**src/rtl/sl_pkg.sv**
```systemverilog
// Shared types and constants for the SL transmit arbiter.
// Holds the arbiter state encoding and the legal word length range.
package sl_pkg;

    typedef enum logic [1:0] {
        IDLE,
        START,
        WAIT_DONE,
        GAP
    } sl_arb_state_t;

    localparam int SL_LEN_MIN = 8;
    localparam int SL_LEN_MAX = 32;
    localparam int SL_LEN_W   = 6;
    localparam int SL_ID_W    = 3;

    function automatic logic sl_len_ok(
        input logic [SL_LEN_W-1:0] len
    );
        return (len >= SL_LEN_W'(SL_LEN_MIN)) &&
               (len <= SL_LEN_W'(SL_LEN_MAX));
    endfunction

endpackage

```
**src/rtl/sl_rr_pick.sv**
```systemverilog
// Combinational round-robin picker for the SL transmit arbiter.
// Searches upward with wrap from rr_ptr+1; lowest offset wins.
module sl_rr_pick
    import sl_pkg::*;
#(
    parameter int N_REQ = 4
) (
    input  logic [N_REQ-1:0]   req,
    input  logic [SL_ID_W-1:0] rr_ptr,
    output logic [N_REQ-1:0]   grant,
    output logic [SL_ID_W-1:0] idx,
    output logic               any
);

    // Walk offsets from farthest to nearest so the nearest hit is kept
    always_comb begin
        grant = '0;
        idx   = '0;
        any   = 1'b0;
        for (int off = N_REQ; off >= 1; off--) begin
            for (int i = 0; i < N_REQ; i++) begin
                if (req[i] &&
                    ((int'(rr_ptr) + off == i) ||
                     (int'(rr_ptr) + off == i + N_REQ))) begin
                    grant    = '0;
                    grant[i] = 1'b1;
                    idx      = SL_ID_W'(i);
                    any      = 1'b1;
                end
            end
        end
    end

endmodule

```
**src/rtl/sl_tx_arbiter.sv**
```systemverilog
// Round-robin arbiter sequencing words into one SL serializer.
// Optional watchdog on WAIT_DONE enabled by macro SL_ARB_TIMEOUT_EN.
module sl_tx_arbiter
    import sl_pkg::*;
#(
    parameter int N_REQ      = 4,
    parameter int DATA_W     = 32,
    parameter int GAP_CYCLES = 16,
    parameter int TIMEOUT    = 2048
) (
    input  logic                    clk,
    input  logic                    rst_n,
    input  logic                    enable,
    input  logic [N_REQ-1:0]        req_valid,
    input  logic [N_REQ*DATA_W-1:0] req_data,
    input  logic [N_REQ*6-1:0]      req_len,
    output logic [N_REQ-1:0]        req_ready,
    output logic                    tx_start,
    output logic [DATA_W-1:0]       tx_data,
    output logic [5:0]              tx_len,
    input  logic                    tx_done,
    output logic [2:0]              grant_id,
    output logic                    busy,
    output logic                    err_len,
    output logic [15:0]             words_sent,
    output logic                    timeout
);

    localparam int GAP_W    = (GAP_CYCLES > 1) ?
                              $clog2(GAP_CYCLES) : 1;
    localparam int GAP_LOAD = (GAP_CYCLES > 0) ?
                              GAP_CYCLES - 1 : 0;

    sl_arb_state_t        state;
    sl_arb_state_t        state_nxt;
    logic [SL_ID_W-1:0]   rr_ptr;
    logic [N_REQ-1:0]     pick_oh;
    logic [SL_ID_W-1:0]   pick_idx;
    logic                 pick_any;
    logic                 accept;
    logic [DATA_W-1:0]    sel_data;
    logic [SL_LEN_W-1:0]  sel_len;
    logic                 sel_ok;
    logic [GAP_W-1:0]     gap_cnt;
    logic                 wd_expire;

    sl_rr_pick #(
        .N_REQ (N_REQ)
    ) u_pick (
        .req    (req_valid),
        .rr_ptr (rr_ptr),
        .grant  (pick_oh),
        .idx    (pick_idx),
        .any    (pick_any)
    );

    assign accept    = (state == IDLE) && enable && pick_any;
    assign req_ready = accept ? pick_oh : '0;
    assign tx_start  = (state == START);
    assign busy      = (state != IDLE);
    assign sel_ok    = sl_len_ok(sel_len);

    // Mux the winning requester's word and length
    always_comb begin
        sel_data = '0;
        sel_len  = '0;
        for (int i = 0; i < N_REQ; i++) begin
            if (pick_oh[i]) begin
                sel_data = req_data[i*DATA_W +: DATA_W];
                sel_len  = req_len[i*6 +: 6];
            end
        end
    end

`ifdef SL_ARB_TIMEOUT_EN
    localparam int WD_W = $clog2(TIMEOUT + 1);

    logic [WD_W-1:0] wd_cnt;

    assign wd_expire = (state == WAIT_DONE) &&
                       (wd_cnt == WD_W'(TIMEOUT - 1));

    // Watchdog counts WAIT_DONE cycles; flags abort when no done arrives
    always_ff @(posedge clk or negedge rst_n) begin
        if (!rst_n) begin
            wd_cnt  <= '0;
            timeout <= 1'b0;
        end else begin
            timeout <= wd_expire && !tx_done;
            if (state == WAIT_DONE)
                wd_cnt <= wd_cnt + 1'b1;
            else
                wd_cnt <= '0;
        end
    end
`else
    assign wd_expire = 1'b0;
    assign timeout   = 1'b0;
`endif

    // Next-state selection for the word sequencer
    always_comb begin
        state_nxt = state;
        unique case (state)
            IDLE: begin
                if (accept && sel_ok)
                    state_nxt = START;
            end
            START: begin
                state_nxt = WAIT_DONE;
            end
            WAIT_DONE: begin
                if (tx_done || wd_expire)
                    state_nxt = (GAP_CYCLES > 0) ? GAP : IDLE;
            end
            GAP: begin
                if (gap_cnt == '0)
                    state_nxt = IDLE;
            end
            default: begin
                state_nxt = IDLE;
            end
        endcase
    end

    // State register
    always_ff @(posedge clk or negedge rst_n) begin
        if (!rst_n)
            state <= IDLE;
        else
            state <= state_nxt;
    end

    // Capture the granted word and advance the round-robin pointer
    always_ff @(posedge clk or negedge rst_n) begin
        if (!rst_n) begin
            rr_ptr   <= SL_ID_W'(N_REQ - 1);
            tx_data  <= '0;
            tx_len   <= '0;
            grant_id <= '0;
            err_len  <= 1'b0;
        end else begin
            err_len <= accept && !sel_ok;
            if (accept) begin
                rr_ptr   <= pick_idx;
                tx_data  <= sel_data;
                tx_len   <= sel_len;
                grant_id <= pick_idx;
            end
        end
    end

    // Completed-word counter; a watchdog abort does not count
    always_ff @(posedge clk or negedge rst_n) begin
        if (!rst_n)
            words_sent <= '0;
        else if ((state == WAIT_DONE) && tx_done)
            words_sent <= words_sent + 16'd1;
    end

    // Idle-gap countdown loaded when the word ends
    always_ff @(posedge clk or negedge rst_n) begin
        if (!rst_n)
            gap_cnt <= '0;
        else if (state == WAIT_DONE)
            gap_cnt <= GAP_W'(GAP_LOAD);
        else if ((state == GAP) && (gap_cnt != '0))
            gap_cnt <= gap_cnt - 1'b1;
    end

endmodule

```
**config.mk**
```make
export PLATFORM = ihp-sg13g2
export DESIGN_NAME = sl_tx_arbiter
export DESIGN_NICKNAME = d
export VERILOG_FILES = /design/src/rtl/sl_pkg.sv /design/src/rtl/sl_rr_pick.sv /design/src/rtl/sl_tx_arbiter.sv
export SDC_FILE = /design/constraint.sdc
export NUM_CORES = 1
export LEC_CHECK = 0
export BUFFER_PORTS_ARGS = -buffer_cell sg13g2_buf_2
export CORE_ASPECT_RATIO = 0.5
export CORE_UTILIZATION = 47
export CTS_BUF_LIST = sg13g2_buf_8
export DETAILED_ROUTE_END_ITERATION = 7
export PLACE_DENSITY = 0.92
export SYNTH_ARGS = -nofsm -noshare
export SYNTH_HDL_FRONTEND = slang
export SYNTH_SLANG_ARGS = --single-unit
```
**constraint.sdc**
```tcl
create_clock -name clk -period 1.8 [get_ports clk]
set_input_delay 0 -clock clk [delete_from_list [all_inputs] [get_ports clk]]
set_output_delay 0 -clock clk [all_outputs]
set_load 0.01 [all_outputs]
```
After elaboration in Yosys (flattened, before gate mapping)
Cells that the tools add are included.

Add/subtract/negate cells: 6. $lt $le $gt $ge: 2. Equality and inequality tests: 34. Mux-type cells: 62. Reduce and logical (&&, ||, !) cells: 50.

Operators with widths (number): $eq A32 B4 Y1 const B (16); $eq A32 B3 Y1 const B (8); $eq A32 B2 Y1 const B (4); $logic_not A32 Y1 (4); $mux W32 (4); $mux W4 (16); $mux W2 (18); $mux W6 (4); $logic_and A1 B1 Y1 (23); $mux W1 (18); $add A16 B1 Y16 const B (1); $logic_or A1 B1 Y1 (16); $add A3 B2 Y4 const B (2); $pmux W2 S4 (1); $ge A6 B4 Y1 const B (1); $le A6 B6 Y1 const B (1); $add A3 B1 Y4 const B (1); $add A3 B3 Y4 const B (1); $eq A2 B2 Y1 const B (2); $logic_not A4 Y1 (1); $ne A2 B2 Y1 const B (2); $reduce_bool A2 Y1 (2); $reduce_bool A4 Y1 (1); $sub A4 B1 Y4 const B (1); other kinds (6) (6).

Register bits after elaboration: 67. Bits of input ports: 160. Output and inout port bits: 65.

Logic depth before layout (Yosys ltp)
Gate-level depths: netlist of the first run.

Depth after elaboration: 29. Mapped depth: 9. Gate-level depth less buffers: 7.

Modules after synthesis
A second synthesis of the first run with hierarchy kept.

Cells, all modules: 513. Area, all modules: 7574.7 um2.

By module, submodules not included: sl_tx_arbiter (instances 1, cells an instance 441, area each 6885.3 um2, sequential area each 3233.3 um2); sl_rr_pick (instances 1, cells an instance 72, area each 689.4 um2, sequential area each 0.0 um2).

Worst setup path after synthesis of the first run
No wires, ideal clock.

Kind: register to register. From: register state[0]. To: register words_sent[15]. Arrival: 1197 ps. Data required time: 1677 ps. Setup slack: 480 ps. Cell stages (with the launch flop): 9. Buffers on the path: 1. Period minus slack after synthesis: 1320 ps. Path through: dfrbpq_1 > buf_8 > nand3b_1 > nor2_2 > and3_2 > and4_1 > and3_2 > nand3_1 > xnor2_1.

Longest elaborated chain between the ends: 2.

Ends and longest elaborated chain: start: declaration (line sl_tx_arbiter.sv:34) `sl_arb_state_t state;`; start signal: assignment (line sl_tx_arbiter.sv:131) `state <= state_nxt;`; $eq A2 B2 Y1 (line sl_tx_arbiter.sv:157) `else if ((state == WAIT_DONE) && tx_done)`; $logic_and A1 B1 Y1 (line sl_tx_arbiter.sv:157); end signal: assignment (line sl_tx_arbiter.sv:158) `words_sent <= words_sent + 16'd1;`; end: declaration (line sl_tx_arbiter.sv:25) `output logic [15:0] words_sent,`.

Every way passes these cells. A chain may end at the register's enable or synchronous reset.

Worst setup path in the final report of the first run
From: register rr_ptr[1]. To: register tx_data[8].

Longest elaborated chain between the ends: 24.

Ends and longest elaborated chain: start: declaration (line sl_tx_arbiter.sv:36) `logic [SL_ID_W-1:0] rr_ptr;`; start signal: assignment (line sl_tx_arbiter.sv:137) `rr_ptr <= SL_ID_W'(N_REQ - 1);`; start signal: assignment (line sl_tx_arbiter.sv:145) `rr_ptr <= pick_idx;`; $add A3 B3 Y4 (line sl_rr_pick.sv:23, sl_rr_pick.sv:24); $eq A32 B4 Y1 / $logic_not A32 Y1 (equally long branches) (line sl_rr_pick.sv:24, sl_rr_pick.sv:23); $logic_or A1 B1 Y1 (line sl_rr_pick.sv:23) `((int'(rr_ptr) + off == i) ||`; $logic_and A1 B1 Y1 (line sl_rr_pick.sv:22) `if (req[i] &&`; $mux W1 (line sl_rr_pick.sv:22); $mux W2 (line sl_rr_pick.sv:22); $mux W3 (line sl_rr_pick.sv:22); $mux W4 (13 in a row) (line sl_rr_pick.sv:22); $mux W32 (4 in a row) (line sl_tx_arbiter.sv:68) `if (pick_oh[i]) begin`; end signal: assignment (line sl_tx_arbiter.sv:146) `tx_data <= sel_data;`; end: declaration (line sl_tx_arbiter.sv:19) `output logic [DATA_W-1:0] tx_data,`.

Parallel ways exist; a longest one is shown, timed or not.

==> results of run 1 <==
[metrics by stage]
| stage | cell area, um^2 | util [%] | power [W] | std cells | hold WS [ns] |
|---|---|---|---|---|---|
| 2_1_floorplan | 6470 | - | 0.00375 | 410 | 0.0970 |
| 3_3_place_gp | 8660 | 65.9 | 0.00443 | 656 | 0.218 |
| 3_5_place_dp | 8660 | 65.9 | 0.00450 | 656 | 0.223 |
| 4_1_cts | 9170 | 69.8 | 0.00563 | 690 | 0.00821 |
| 5_1_grt | 9180 | 69.8 | 0.00593 | 690 | 0.0152 |
| 6_report | 9180 | 69.8 | 0.00562 | 690 | 0.0180 |
[timing repair]
item	in CTS	in global routing
setup buffers	0	0
endpoints found under the hold margin	5	0
hold buffers	2	0
endpoints found under the setup margin	0	4
gates resized for setup	0	1
[flip-flops by register name, summed over array words and instances, names as in the netlist]
signal      count
tx_data        32
words_sent     16
tx_len          6
gap_cnt         4
grant_id        2
rr_ptr          2
state           2
err_len         1
[cell families (layout without fill, tap and decap cells)]
| kind of cell | Yosys count | count (layout) |
|---|---|---|
| mux | 1 | 1 |
| simple gates | 113 | 113 |
| other cells | 1 | 2 |
| flops | 65 | 65 |
| compound gates | 141 | 141 |
| buf+inv | 72 | 352 |
| xor+xnor | 16 | 16 |
[worst paths after layout]
kind / slack (ns) / start / to / cells after the start
setup / recovery: 0.18 / rr_ptr[1] / tx_data[8] / 8
hold / removal: 0.02 / req_data[109] / tx_data[13] / 3
setup reg to reg: 0.18 / rr_ptr[1] / tx_data[8] / 8
hold reg to reg: 0.28 / words_sent[15] / words_sent[15] / 1
max in group asynchronous: 0.94 / rst_n / words_sent[9] / 4
min in group asynchronous: 0.38 / rst_n / gap_cnt[3] / 2
[per-layer routing]
layer / global-route usage, % / up-vias
Metal2: 27.9 / 1777
Metal5: 0 / -
Metal3: 13.6 / 184
Metal1: - / 2066
Metal4: 0.415 / 0
[power breakdown]
part	total [W]	switching, W	internal [W]
logic	0.00163	0.000883	0.000749
registers	0.00286	0.000211	0.00265
clock network	0.00113	0.000415	0.000710
total	0.00562	0.00151	0.00411
[layout make-up]
type	count	share of cell area, %
inverters	41	2.43
repair buffers	279	26.9
tie cells	2	0.158
clock inverters	15	0.890
multi-input cells	271	30.5
flip-flops and latches	65	34.7
clock buffers	17	4.37
[cells in the final DEF, fill, tap and decap left out, drive strengths merged, types with 2 or more instances in the layout]
master	count
o21ai	42
a21o	9
inv	56
buf	294
and3	4
a22oi	38
nor2	8
and4	4
dlygate4sd3	2
nand2b	3
or2	3
a221oi	40
xor2	5
a21oi	12
tielo	2
nand3	6
and2	6
nand2	59
xnor2	11
nor3	3
dfrbpq	65
nand4	2
nor2b	13
[worst max-delay path: cells and delay by family, from the launching register on]
kind                   cells  cell delay (ns)
AOI/OAI and AO/OA          5             0.69
buffers and inverters      3             0.55
DFF                        1             0.23
==> impl_results.md, run 1 <==
- Number of DRC violations after detailed-routing iteration 0: 245
- Clock insertion delay at the later pin of the skew report: 0.22 ns
- Violations in the final reports: fanout limit
- Hold crit path type: input port to flip-flop
- Worst slew pin tran: between 0.3 and 0.4 ns
- Top-area cell type share of the netlist area: 49.3%
- Area share of xor/xnor cells in the synthesized design: 3.59%
- Gate count after technology mapping: 409
- Post-synthesis instance area: 6460 um^2
- Worst supply voltage drop on vdd: 10.2 mV
- Slowest library cell on the worst path: sg13g2_a221oi_1
- Number of global-route vias before repair: approximately 4000
- Number of max-fanout violations in the final report: 1
- Sum of Metal4 wire segment lengths after detailed routing: 1150 um
- GR Util All Layers: between 10 and 15%
- Area share of and/or/nand/nor cells after synthesis: about 15%
- Starting Density: about half
- Die footprint: 23700 um^2
- Global placement routability congestion: 0.613
- Drt wl/cell: 26.2 um
- Largest net degree at the start of global routing: 17
- DR WL Metal3: about 6500 um
- Die Span Y: between 100 and 150 um
- Top-count cell post-synth: sg13g2_dfrbpq_1
- Buffers on Ports: 222
- Number of cell rows: 21
- Distinct cell type count of the synthesized netlist: 29
- Static power due to leakage: 316 nW
- Pwr dens: 612 nW/um^2
- Mux cell area share after synthesis: less than 1%
- Ratio of final minimum period to clock period: around nine tenths
- Fillers: 632
- CTS Buf Count: 17
- Final worst-path setup slack: 0.184 ns
- RSZ-0062 raised after global routing: false
- Core outline area: around 13000 um^2
- Layout cell share with drive strength beyond 1: 36.1%
- Number of H-tree branching levels: 4
- Final hold violation count: 0
- TNS Setup: 0 ns
- Total number of yosys warnings: 1
- Flip-flop cell with the highest count after synthesis: sg13g2_dfrbpq_1
- Detailed Route WL: 18100 um
- Final setup vio count: 0
- Number of sinks on the clock net: between 60 and 70
- Arrival time of the worst setup path: approximately 1.7 ns
- Wire length on Metal2: between 10000 and 15000 um
- Highest Signal Layer: Metal4
- CP max stage delay: 0.29 ns
- Critical Path Source Type: flip-flop
- Area used by multi-input combinational logic: 2800 um^2
- Post-synthesis sequential area ratio: 49.3%
- Max-cap violations: 0
- Dominant combinational cell family by area after synthesis: compound AO/OA/AOI/OAI gates
- CTS Buffer Depth: 2
- Routed via count divided by cell count: 5.84
- CTS tree: built
- Achievable Freq: ~0.62 GHz
- Register cell area after layout: roughly 3200 um^2
- Vias after detailed routing: 4027
- Register clock-pin slew on the reported worst setup and hold paths: 0.03 ns
- Post-detailed-placement half-perimeter wirelength: 15400 um
- Biggest area contributors in the synthesized netlist: sg13g2_dfrbpq_1 49%, sg13g2_a221oi_1 9.0%, sg13g2_nand2_1 6.6%
- NumNets Final: 837
- DRC violations left: 0
- I/O pin total: approximately 230
- Most instantiated cells after synthesis: 65 x sg13g2_dfrbpq_1, 59 x sg13g2_nand2_1, 42 x sg13g2_o21ai_1
- Post-synth top area cell: sg13g2_dfrbpq_1
- CTS root buffer: sg13g2_buf_8
- Post-route ant nets: 0
- Sum of overflow across all layers after global routing: 0
- Number of slew-limit violations in the final report: 0
- Layout Area Growth over Synthesis: 41.9%
- Clock skew: 0.00248 ns
- Post-route minimum period: 1.62 ns
- Average cell area after synthesis: between 15 and 20 um^2
- Global-route wire length before repair: 27300 um
- Run status: finished with violations
- Kind of end point of the critical path: flip-flop
- Antenna violations before repair: 0
- Largest fanout of any net on the critical path: 8
- Count of inserted antenna diode cells: 0
- Worst setup timing slack at the placement stage: 0.193 ns
- Worst EP required: between 1.5 and 2 ns
- Startpoint-to-endpoint class of the critical path: flip-flop to flip-flop
- Tap cell instance count: 0
- Register bit count reported by yosys: 65
- Die Width: 201 um
- Critical path, cell by cell: a21o_1 > a221oi_1 > buf_1 > buf_1 > a22oi_1 > inv_1 > a221oi_1 > o21ai_1
- Max-Slew Margin vs Limit: 86.1%
- Share of the synthesized area in compound gates (AO/OA/AOI/OAI): about a quarter
- Number of detailed-route iterations in the first pass: 4
(Power assumes the default switching activity.)
==> run 2, diff against run 1 <==
--- a/config.mk
+++ b/config.mk
@@ -7,10 +7,11 @@
 export LEC_CHECK = 0
 export BUFFER_PORTS_ARGS = -buffer_cell sg13g2_buf_2
 export CORE_ASPECT_RATIO = 0.5
-export CORE_UTILIZATION = 47
+export CORE_UTILIZATION = 53
 export CTS_BUF_LIST = sg13g2_buf_8
 export DETAILED_ROUTE_END_ITERATION = 7
-export PLACE_DENSITY = 0.92
+export PLACE_DENSITY = 0.95
 export SYNTH_ARGS = -nofsm -noshare
 export SYNTH_HDL_FRONTEND = slang
+export SYNTH_HIERARCHICAL = 1
 export SYNTH_SLANG_ARGS = --single-unit
==> constraint.sdc (replaced) <==
create_clock -name clk -period 2 [get_ports clk]
set_input_delay 0 -clock clk [delete_from_list [all_inputs] [get_ports clk]]
set_output_delay 0 -clock clk [all_outputs]
set_load 0.1 [all_outputs]
==> run 2 against run 1 <==
  * The flow still finishes with violations (fanout limit)
  * First-iteration DRC count increased by 90%
  * Synthesized cell count rose by 25%
  * Die area grew 3.0%
  * Worst hold slack got worse by 0.0076 ns
  * Clock skew is 0.00090 ns higher
  * Clock power shrank 9%
  * Largest power group is now combinational logic
  * Sequential cell count up 1
  * Register-to-register slack about the same
  * Combinational power grew 110%
  * Utilization increased by 9.0 points
==> impl_results.md, run 2 <==
- Run status: finished with violations
- Violations in the final reports: fanout limit
- Register cell area after layout: 3230 um^2
- Distinct cell type count of the synthesized netlist: 32
- DRC violations left: 0
- Top-count cell post-synth: sg13g2_dfrbpq_1
- Flip-flop count of the largest register, all copies and words added: 32
- Clock insertion delay at the later pin of the skew report: around 0.22 ns
- Sum of overflow across all layers after global routing: 0
- Die Width: 204 um
- Power after layout: 0.00704 W
- Slowest library cell on the worst path: sg13g2_and3_1
- Instance count after placement with tap cells included: ~760
- Net switching fraction of the power: 43.7%
- Metal4 track demand over resource in global routing: between 1.5 and 2%
- Dominant combinational cell family by area after synthesis: simple AND/OR/NAND/NOR gates
- Final setup vio count: 0
- Final hold violation count: 0
- Number of cell rows: 21
- Register bit count reported by yosys: 66
- Post-detailed-placement half-perimeter wirelength: 18500 um
- Number of slew-limit violations in the final report: 0
- Antenna violations before repair: 0
- Worst slew pin tran: 0.245 ns
- Final instance count without filler cells: 818
- Layout Area Growth over Synthesis: 39.0%
- Grt Metal2 use: 35.1%
- Layer carrying the most global-route usage: Metal2
- Post-synthesis sequential area ratio: 42.7%
- Flip-flop cell with the highest count after synthesis: sg13g2_dfrbpq_1
- Count of inserted antenna diode cells: 0
- Average cell area after synthesis: 14.8 um^2
- CTS root buffer: sg13g2_buf_8
- Gate count after technology mapping: 513
- NumNets Final: 966
- Area share of and/or/nand/nor cells after synthesis: 22.7%
- Post-route minimum period: 1.83 ns
- Critical path buffers and inverters: 4
- Critical path, cell by cell: inv_1 > buf_2 > a21o_1 > o21ai_1 > a221oi_1 > or3_1 > and3_1 > buf_2 > and2_1 > buf_4
- Biggest area contributors in the synthesized netlist: sg13g2_dfrbpq_1 43%, sg13g2_o21ai_1 6.9%, sg13g2_a221oi_1 6.7%
- Register containing the most flip-flops in the final layout: tx_data
- Post-synthesis instance area: 7580 um^2
- Net switching power of the design: ~0.0031 W
- TNS Setup: 0 ns
- Core outline area: 13400 um^2
- Tap cell instance count: 0
- Die Span Y: 120 um
- Number of detailed-route iterations in the first pass: 4
- CTS tree: built
- Worst EP required: 2.00 ns
- Global-route wire length before repair: 34600 um
- Internal Dissipation: 0.00396 W
- CTS Buffer Depth: 2
- Achievable Freq: 0.546 GHz
- Layout cell share with drive strength beyond 1: 30.9%
- Global placement routability congestion: 0.578
- Post-synth top area cell: sg13g2_dfrbpq_1
- Max-Slew Margin vs Limit: 90.2%
- Number of max-fanout violations in the final report: 1
- CTS Buf Count: 17
- Kind of cell adding the most delay to the critical path: buffers and inverters
- Clock skew: 0.00338 ns
- Critical Path Source Type: flip-flop
- Hold crit path type: input port to flip-flop
- Kind of end point of the critical path: primary output
- Share of total power in sequential cells: 37.3%
- Fillers: between 500 and 600
- Net Count, Synth: between 600 and 700
- Static power due to leakage: around 270 nW
- Metal3 track demand over resource: 16.2%
- Number of sinks on the clock net: 66
- Largest net degree at the start of global routing: 17
- Buffers on Ports: 223
- RSZ-0062 raised after global routing: false
- Post-route ant nets: 0
- Vias after detailed routing: 5124
- Pwr dens: 668 nW/um^2
- Drt wl/cell: 28.7 um
- Total number of yosys warnings: 4
- Die footprint: 24400 um^2
- Clock share of power: 14.6%
- Number of DRC violations after detailed-routing iteration 0: 466
- Most numerous cell on the critical path: sg13g2_buf_2
- Top-area cell type share of the netlist area: 42.7%
- Number of H-tree branching levels: 4
- Number of global-route vias before repair: 4930
- Most common cell after layout, fill and taps aside: sg13g2_buf_2
- Area share of xor/xnor cells in the synthesized design: 3.07%
- Arrival time of the worst setup path: 1.83 ns
- Ratio of final minimum period to clock period: 91.5%
- Startpoint-to-endpoint class of the critical path: flip-flop to primary output
- Max-cap violations: 0
- Registers with the highest flip-flop counts: tx_data (32), words_sent (16), tx_len (6)
- Detailed Route WL: 23500 um
- Leading cell types in the layout, fill and taps excluded: 226 x sg13g2_buf_2, 69 x sg13g2_buf_1, 66 x sg13g2_dfrbpq_1
- Routed via count divided by cell count: 6.26
- Largest fanout of any net on the critical path: 8
- Gate power share: 48.1%
- I/O pin total: between 200 and 250
- GR Util All Layers: 12.5%
- CP max stage delay: 0.20 ns
- Most instantiated cells after synthesis: 66 x sg13g2_dfrbpq_1, 58 x sg13g2_o21ai_1, 51 x sg13g2_nand2_1
- Area used by multi-input combinational logic: around 3700 um^2
- Share of the synthesized area in compound gates (AO/OA/AOI/OAI): between 20% and 30%
- Starting Density: 56.6%
- Mux cell area share after synthesis: 1.68%
- Register clock-pin slew on the reported worst setup and hold paths: 0.03 ns
- Worst supply voltage drop on vdd: 13.1 mV
run 2: cell types whose count changed after synthesis, moves of 7 or more:
cell / change
sg13g2_o21ai_1: +16
sg13g2_buf_2: +12
sg13g2_nand2_1: -8
sg13g2_buf_1: -7
sg13g2_a22oi_1: -28
sg13g2_nor2_1: +37
sg13g2_nand2b_1: +9
sg13g2_a21oi_1: +33
sg13g2_buf_4: +8
sg13g2_nand3_1: +12
sg13g2_inv_1: -17
sg13g2_nor3_1: +31
sg13g2_a21o_1: -7
run 2: what timing repair did:
action	4_1_cts	5_1_grt
hold endpoints to repair	22	1
hold buffers	21	1
endpoints found under the setup margin	0	22
setup buffers	0	1
gates resized for setup	0	6
run 2: area by class of cell:
type                            instances  area share [%]
Inverter                               24            1.24
Timing Repair Buffer                  322            28.6
Clock buffer                           17            3.81
Tie cell                                2           0.138
Sequential cell                        66            30.7
Multi-Input combinational cell        373            34.8
Clock inverter                         14           0.724
run 2: cell families after synthesis:
| family | Yosys count |
|---|---|
| flip-flops | 66 |
| multiplexers | 7 |
| AND/OR/NAND/NOR | 200 |
| other | 2 |
| AO/OA/AOI/OAI | 150 |
| XOR/XNOR | 16 |
| buffers and inverters | 72 |
run 2: tightest hold or removal path, delay by kind of cell:
family	cells	cell delay, ns
AOI/OAI and AO/OA	2	0.14
buffers and inverters	1	0.06
run 2: routing by layer:
layer | wire [um] | vias up
Metal3 | 8440 | 339
Metal2 | 12700 | 2328
Metal5 | 0 | -
Metal4 | 2310 | 0
Metal1 | - | 2457
run 2: through the flow:
step                      util, %  setup WS (ns)  instance area (um^2)  hold slack [ns]
after detailed placement     72.2          0.243                  9660            0.197
after global routing         78.8         0.0442                 10500          0.00436
after CTS                    78.3         0.0224                 10500          0.00142
after floorplan                 -          0.350                  7580           0.0970
after global placement       72.2          0.301                  9660            0.195
final                        78.8          0.170                 10500           0.0104
run 2: power by group through the flow:
stage	clock, W	sequential [W]	combinational, W
after floorplan	0	0.00391	0.00123
after global placement	0	0.00260	0.00321
after detailed placement	0	0.00263	0.00330
after CTS	0.00104	0.00262	0.00335
after global routing	0.00110	0.00266	0.00358
final	0.00103	0.00263	0.00339
run 2: worst paths after layout:
check	start	cells past startpoint	end	slack, ns
worst max-delay path	rr_ptr[1]	10	req_ready[1]	0.17
worst min-delay path	req_data[123]	3	tx_data[27]	0.01
worst max register to register	rr_ptr[1]	12	tx_data[31]	0.19
worst min register to register	words_sent[15]	1	words_sent[15]	0.28
max in group asynchronous	rst_n	5	words_sent[4]	0.93
min in group asynchronous	rst_n	2	tx_data[19]	0.33
==> run 3, diff against run 2 <==
--- a/config.mk
+++ b/config.mk
@@ -11,6 +11,7 @@
 export CTS_BUF_LIST = sg13g2_buf_8
 export DETAILED_ROUTE_END_ITERATION = 7
 export PLACE_DENSITY = 0.95
+export SETUP_SLACK_MARGIN = 0.3
 export SYNTH_ARGS = -nofsm -noshare
 export SYNTH_HDL_FRONTEND = slang
 export SYNTH_HIERARCHICAL = 1
==> run 3 against run 2 <==
  * The run still ends with fanout limit unresolved
  * Setup slack improved by 0.063 ns
  * Sequential cell count did not move
  * First-iteration DRC count rose by 32%
  * Worst hold slack barely moved
  * Highest routed layer is now Metal5
  * Maximum frequency rose by 3.6%
  * Non-clock buffer count rose by 8
  * Critical path type is now flip-flop to flip-flop
==> impl_results.md, run 3 (synthesized netlist as in run 2, its figures left out) <==
- Violations in the final reports: fanout limit
- Critical path, cell by cell: or2_1 > o21ai_1 > nand2_1 > a21oi_2 > buf_1 > buf_2 > nand3b_1 > nand3_1 > a22oi_1 > nand3_1 > nor2b_1
- CTS Buf Count: 17
- RSZ-0062 raised after global routing: true
- Detailed Route WL: 26600 um
- Run status: finished with violations
- Drt wl/cell: 32.2 um
- Flip-flop count of the largest register, all copies and words added: 32
- Post-detailed-placement half-perimeter wirelength: about 18000 um
- Achievable Freq: 0.566 GHz
- Layout cell share with drive strength beyond 1: 33.9%
- Register containing the most flip-flops in the final layout: tx_data
- Largest net degree at the start of global routing: 17
- Count of inserted antenna diode cells: 0
- Core outline area: 13400 um^2
- Die Width: 204 um
- Arrival time of the worst setup path: 1.88 ns
- Sum of overflow across all layers after global routing: 0
- Routed via count divided by cell count: ~6.7
- Register clock-pin slew on the reported worst setup and hold paths: approximately 0.030 ns
- Power after layout: between 0.007 and 0.008 W
- Clock skew: 0.00617 ns
- Max-cap violations: 0
- Registers with the highest flip-flop counts: tx_data (32), words_sent (16), tx_len (6)
- Post-route ant nets: 0
- Number of detailed-route iterations in the first pass: 5
- I/O pin total: 225
- Layout Area Growth over Synthesis: 41.7%
- CTS root buffer: sg13g2_buf_8
- Post-route minimum period: 1.77 ns
- Hold crit path type: input port to flip-flop
- Critical Path Source Type: flip-flop
- Most numerous cell on the critical path: sg13g2_nand3_1
- Number of H-tree branching levels: 4
- Number of DRC violations after detailed-routing iteration 0: 617
- GR Util All Layers: between 10% and 20%
- Number of cell rows: 21
- Worst slew pin tran: 0.255 ns
- Ratio of final minimum period to clock period: 88.4%
- Static power due to leakage: 265 nW
- Starting Density: 56.6%
- Startpoint-to-endpoint class of the critical path: flip-flop to flip-flop
- CP max stage delay: 0.21 ns
- Tap cell instance count: 0
- Global-route wire length before repair: 34800 um
- Die Span Y: between 100 and 150 um
- NumNets Final: 974
- Worst supply voltage drop on vdd: slightly above 10 mV
- Final setup vio count: 0
- Number of sinks on the clock net: between 60 and 70
- Clock insertion delay at the later pin of the skew report: 0.23 ns
- Number of slew-limit violations in the final report: 0
- TNS Setup: 0 ns
- Worst EP required: 2.11 ns
- Die footprint: 24400 um^2
- Buffers on Ports: roughly 220
- Largest fanout of any net on the critical path: 6
- Global placement routability congestion: 0.578
- Number of global-route vias before repair: 4961
- Max-Slew Margin vs Limit: 89.8%
- Antenna violations before repair: 0
- Slowest library cell on the worst path: sg13g2_a21oi_2
- CTS tree: built
- Most common cell after layout, fill and taps aside: sg13g2_buf_2
- Leading cell types in the layout, fill and taps excluded: 238 x sg13g2_buf_2, 64 x sg13g2_dfrbpq_1, 59 x sg13g2_buf_1
- DRC violations left: 0
- CTS Buffer Depth: 2
- Kind of end point of the critical path: flip-flop
- Final hold violation count: 0
- Vias after detailed routing: 5567
- Number of max-fanout violations in the final report: 1
- Pwr dens: 677 nW/um^2
[run 3: changes by cell type in the layout (fill, tap and decap cells not counted), moves of 2 or more]
cell / delta
sg13g2_buf_8: +6
sg13g2_inv_2: +2
sg13g2_dfrbpq_1: -2
sg13g2_buf_2: +12
sg13g2_inv_1: -3
sg13g2_dfrbpq_2: +2
sg13g2_buf_1: -10
[run 3: worst max-delay path, delay by kind of cell (launching register included)]
kind	cells	cell delay (ns)
simple gates	6	0.72
buf+inv	2	0.22
compound gates	3	0.52
flops	1	0.20
[run 3: timing repair]
| action | 4_1_cts | 5_1_grt |
|---|---|---|
| hold endpoints to repair | 22 | 1 |
| hold buffers | 21 | 1 |
| setup endpoints to repair | 38 | 38 |
| pin swaps | 1 | 12 |
| gates resized for setup | 11 | 35 |
| setup buffers | 2 | 7 |
[run 3: final timing paths]
kind | end | cells past startpoint | startpoint | slack (ns)
worst max-delay path | err_len | 11 | grant_id[2] | 0.23
worst min-delay path | tx_data[6] | 3 | req_data[102] | 0.01
worst max register to register | err_len | 11 | grant_id[2] | 0.23
worst min register to register | words_sent[15] | 1 | words_sent[15] | 0.28
max in group asynchronous | words_sent[5] | 5 | rst_n | 0.90
min in group asynchronous | tx_data[19] | 2 | rst_n | 0.33
[run 3: final cells by class]
cell class / count / area [um^2]
Multi-Input combinational cell: 373 / 3670
Sequential cell: 66 / 3240
Timing Repair Buffer: 330 / 3190
Fill cell: 510 / 2640
Clock buffer: 17 / 401
Inverter: 24 / 140
Clock inverter: 14 / 76.2
Tie cell: 2 / 14.5
[run 3: per-stage QoR]
step / hold WS (ns) / utilization, % / cell area (um^2) / cells / setup WS [ns]
6_report: 0.00998 / 80.2 / 10700 / 826 / 0.233
5_1_grt: 0.00434 / 80.2 / 10700 / 826 / 0.202
4_1_cts: 0.00142 / 78.8 / 10500 / 818 / 0.282
3_5_place_dp: 0.197 / 72.2 / 9660 / 764 / 0.243
3_3_place_gp: 0.195 / 72.2 / 9660 / 764 / 0.301
2_1_floorplan: 0.0970 / - / 7580 / 513 / 0.350
[run 3: where the power goes]
part           internal (W)  total (W)  switching, W
Sequential          0.00243    0.00265      0.000218
Combinational      0.000956    0.00357       0.00261
Clock              0.000639    0.00105      0.000412
Total               0.00403    0.00727       0.00324
[run 3: metal layers]
| layer | part of all wire [%] | wire length [um] | global-route usage [%] |
|---|---|---|---|
| Metal5 | 0.39 | 104 | 0 |
| Metal3 | 35 | 9380 | 16.2 |
| Metal2 | 50 | 13300 | 35.3 |
| Metal4 | 14 | 3770 | 1.78 |
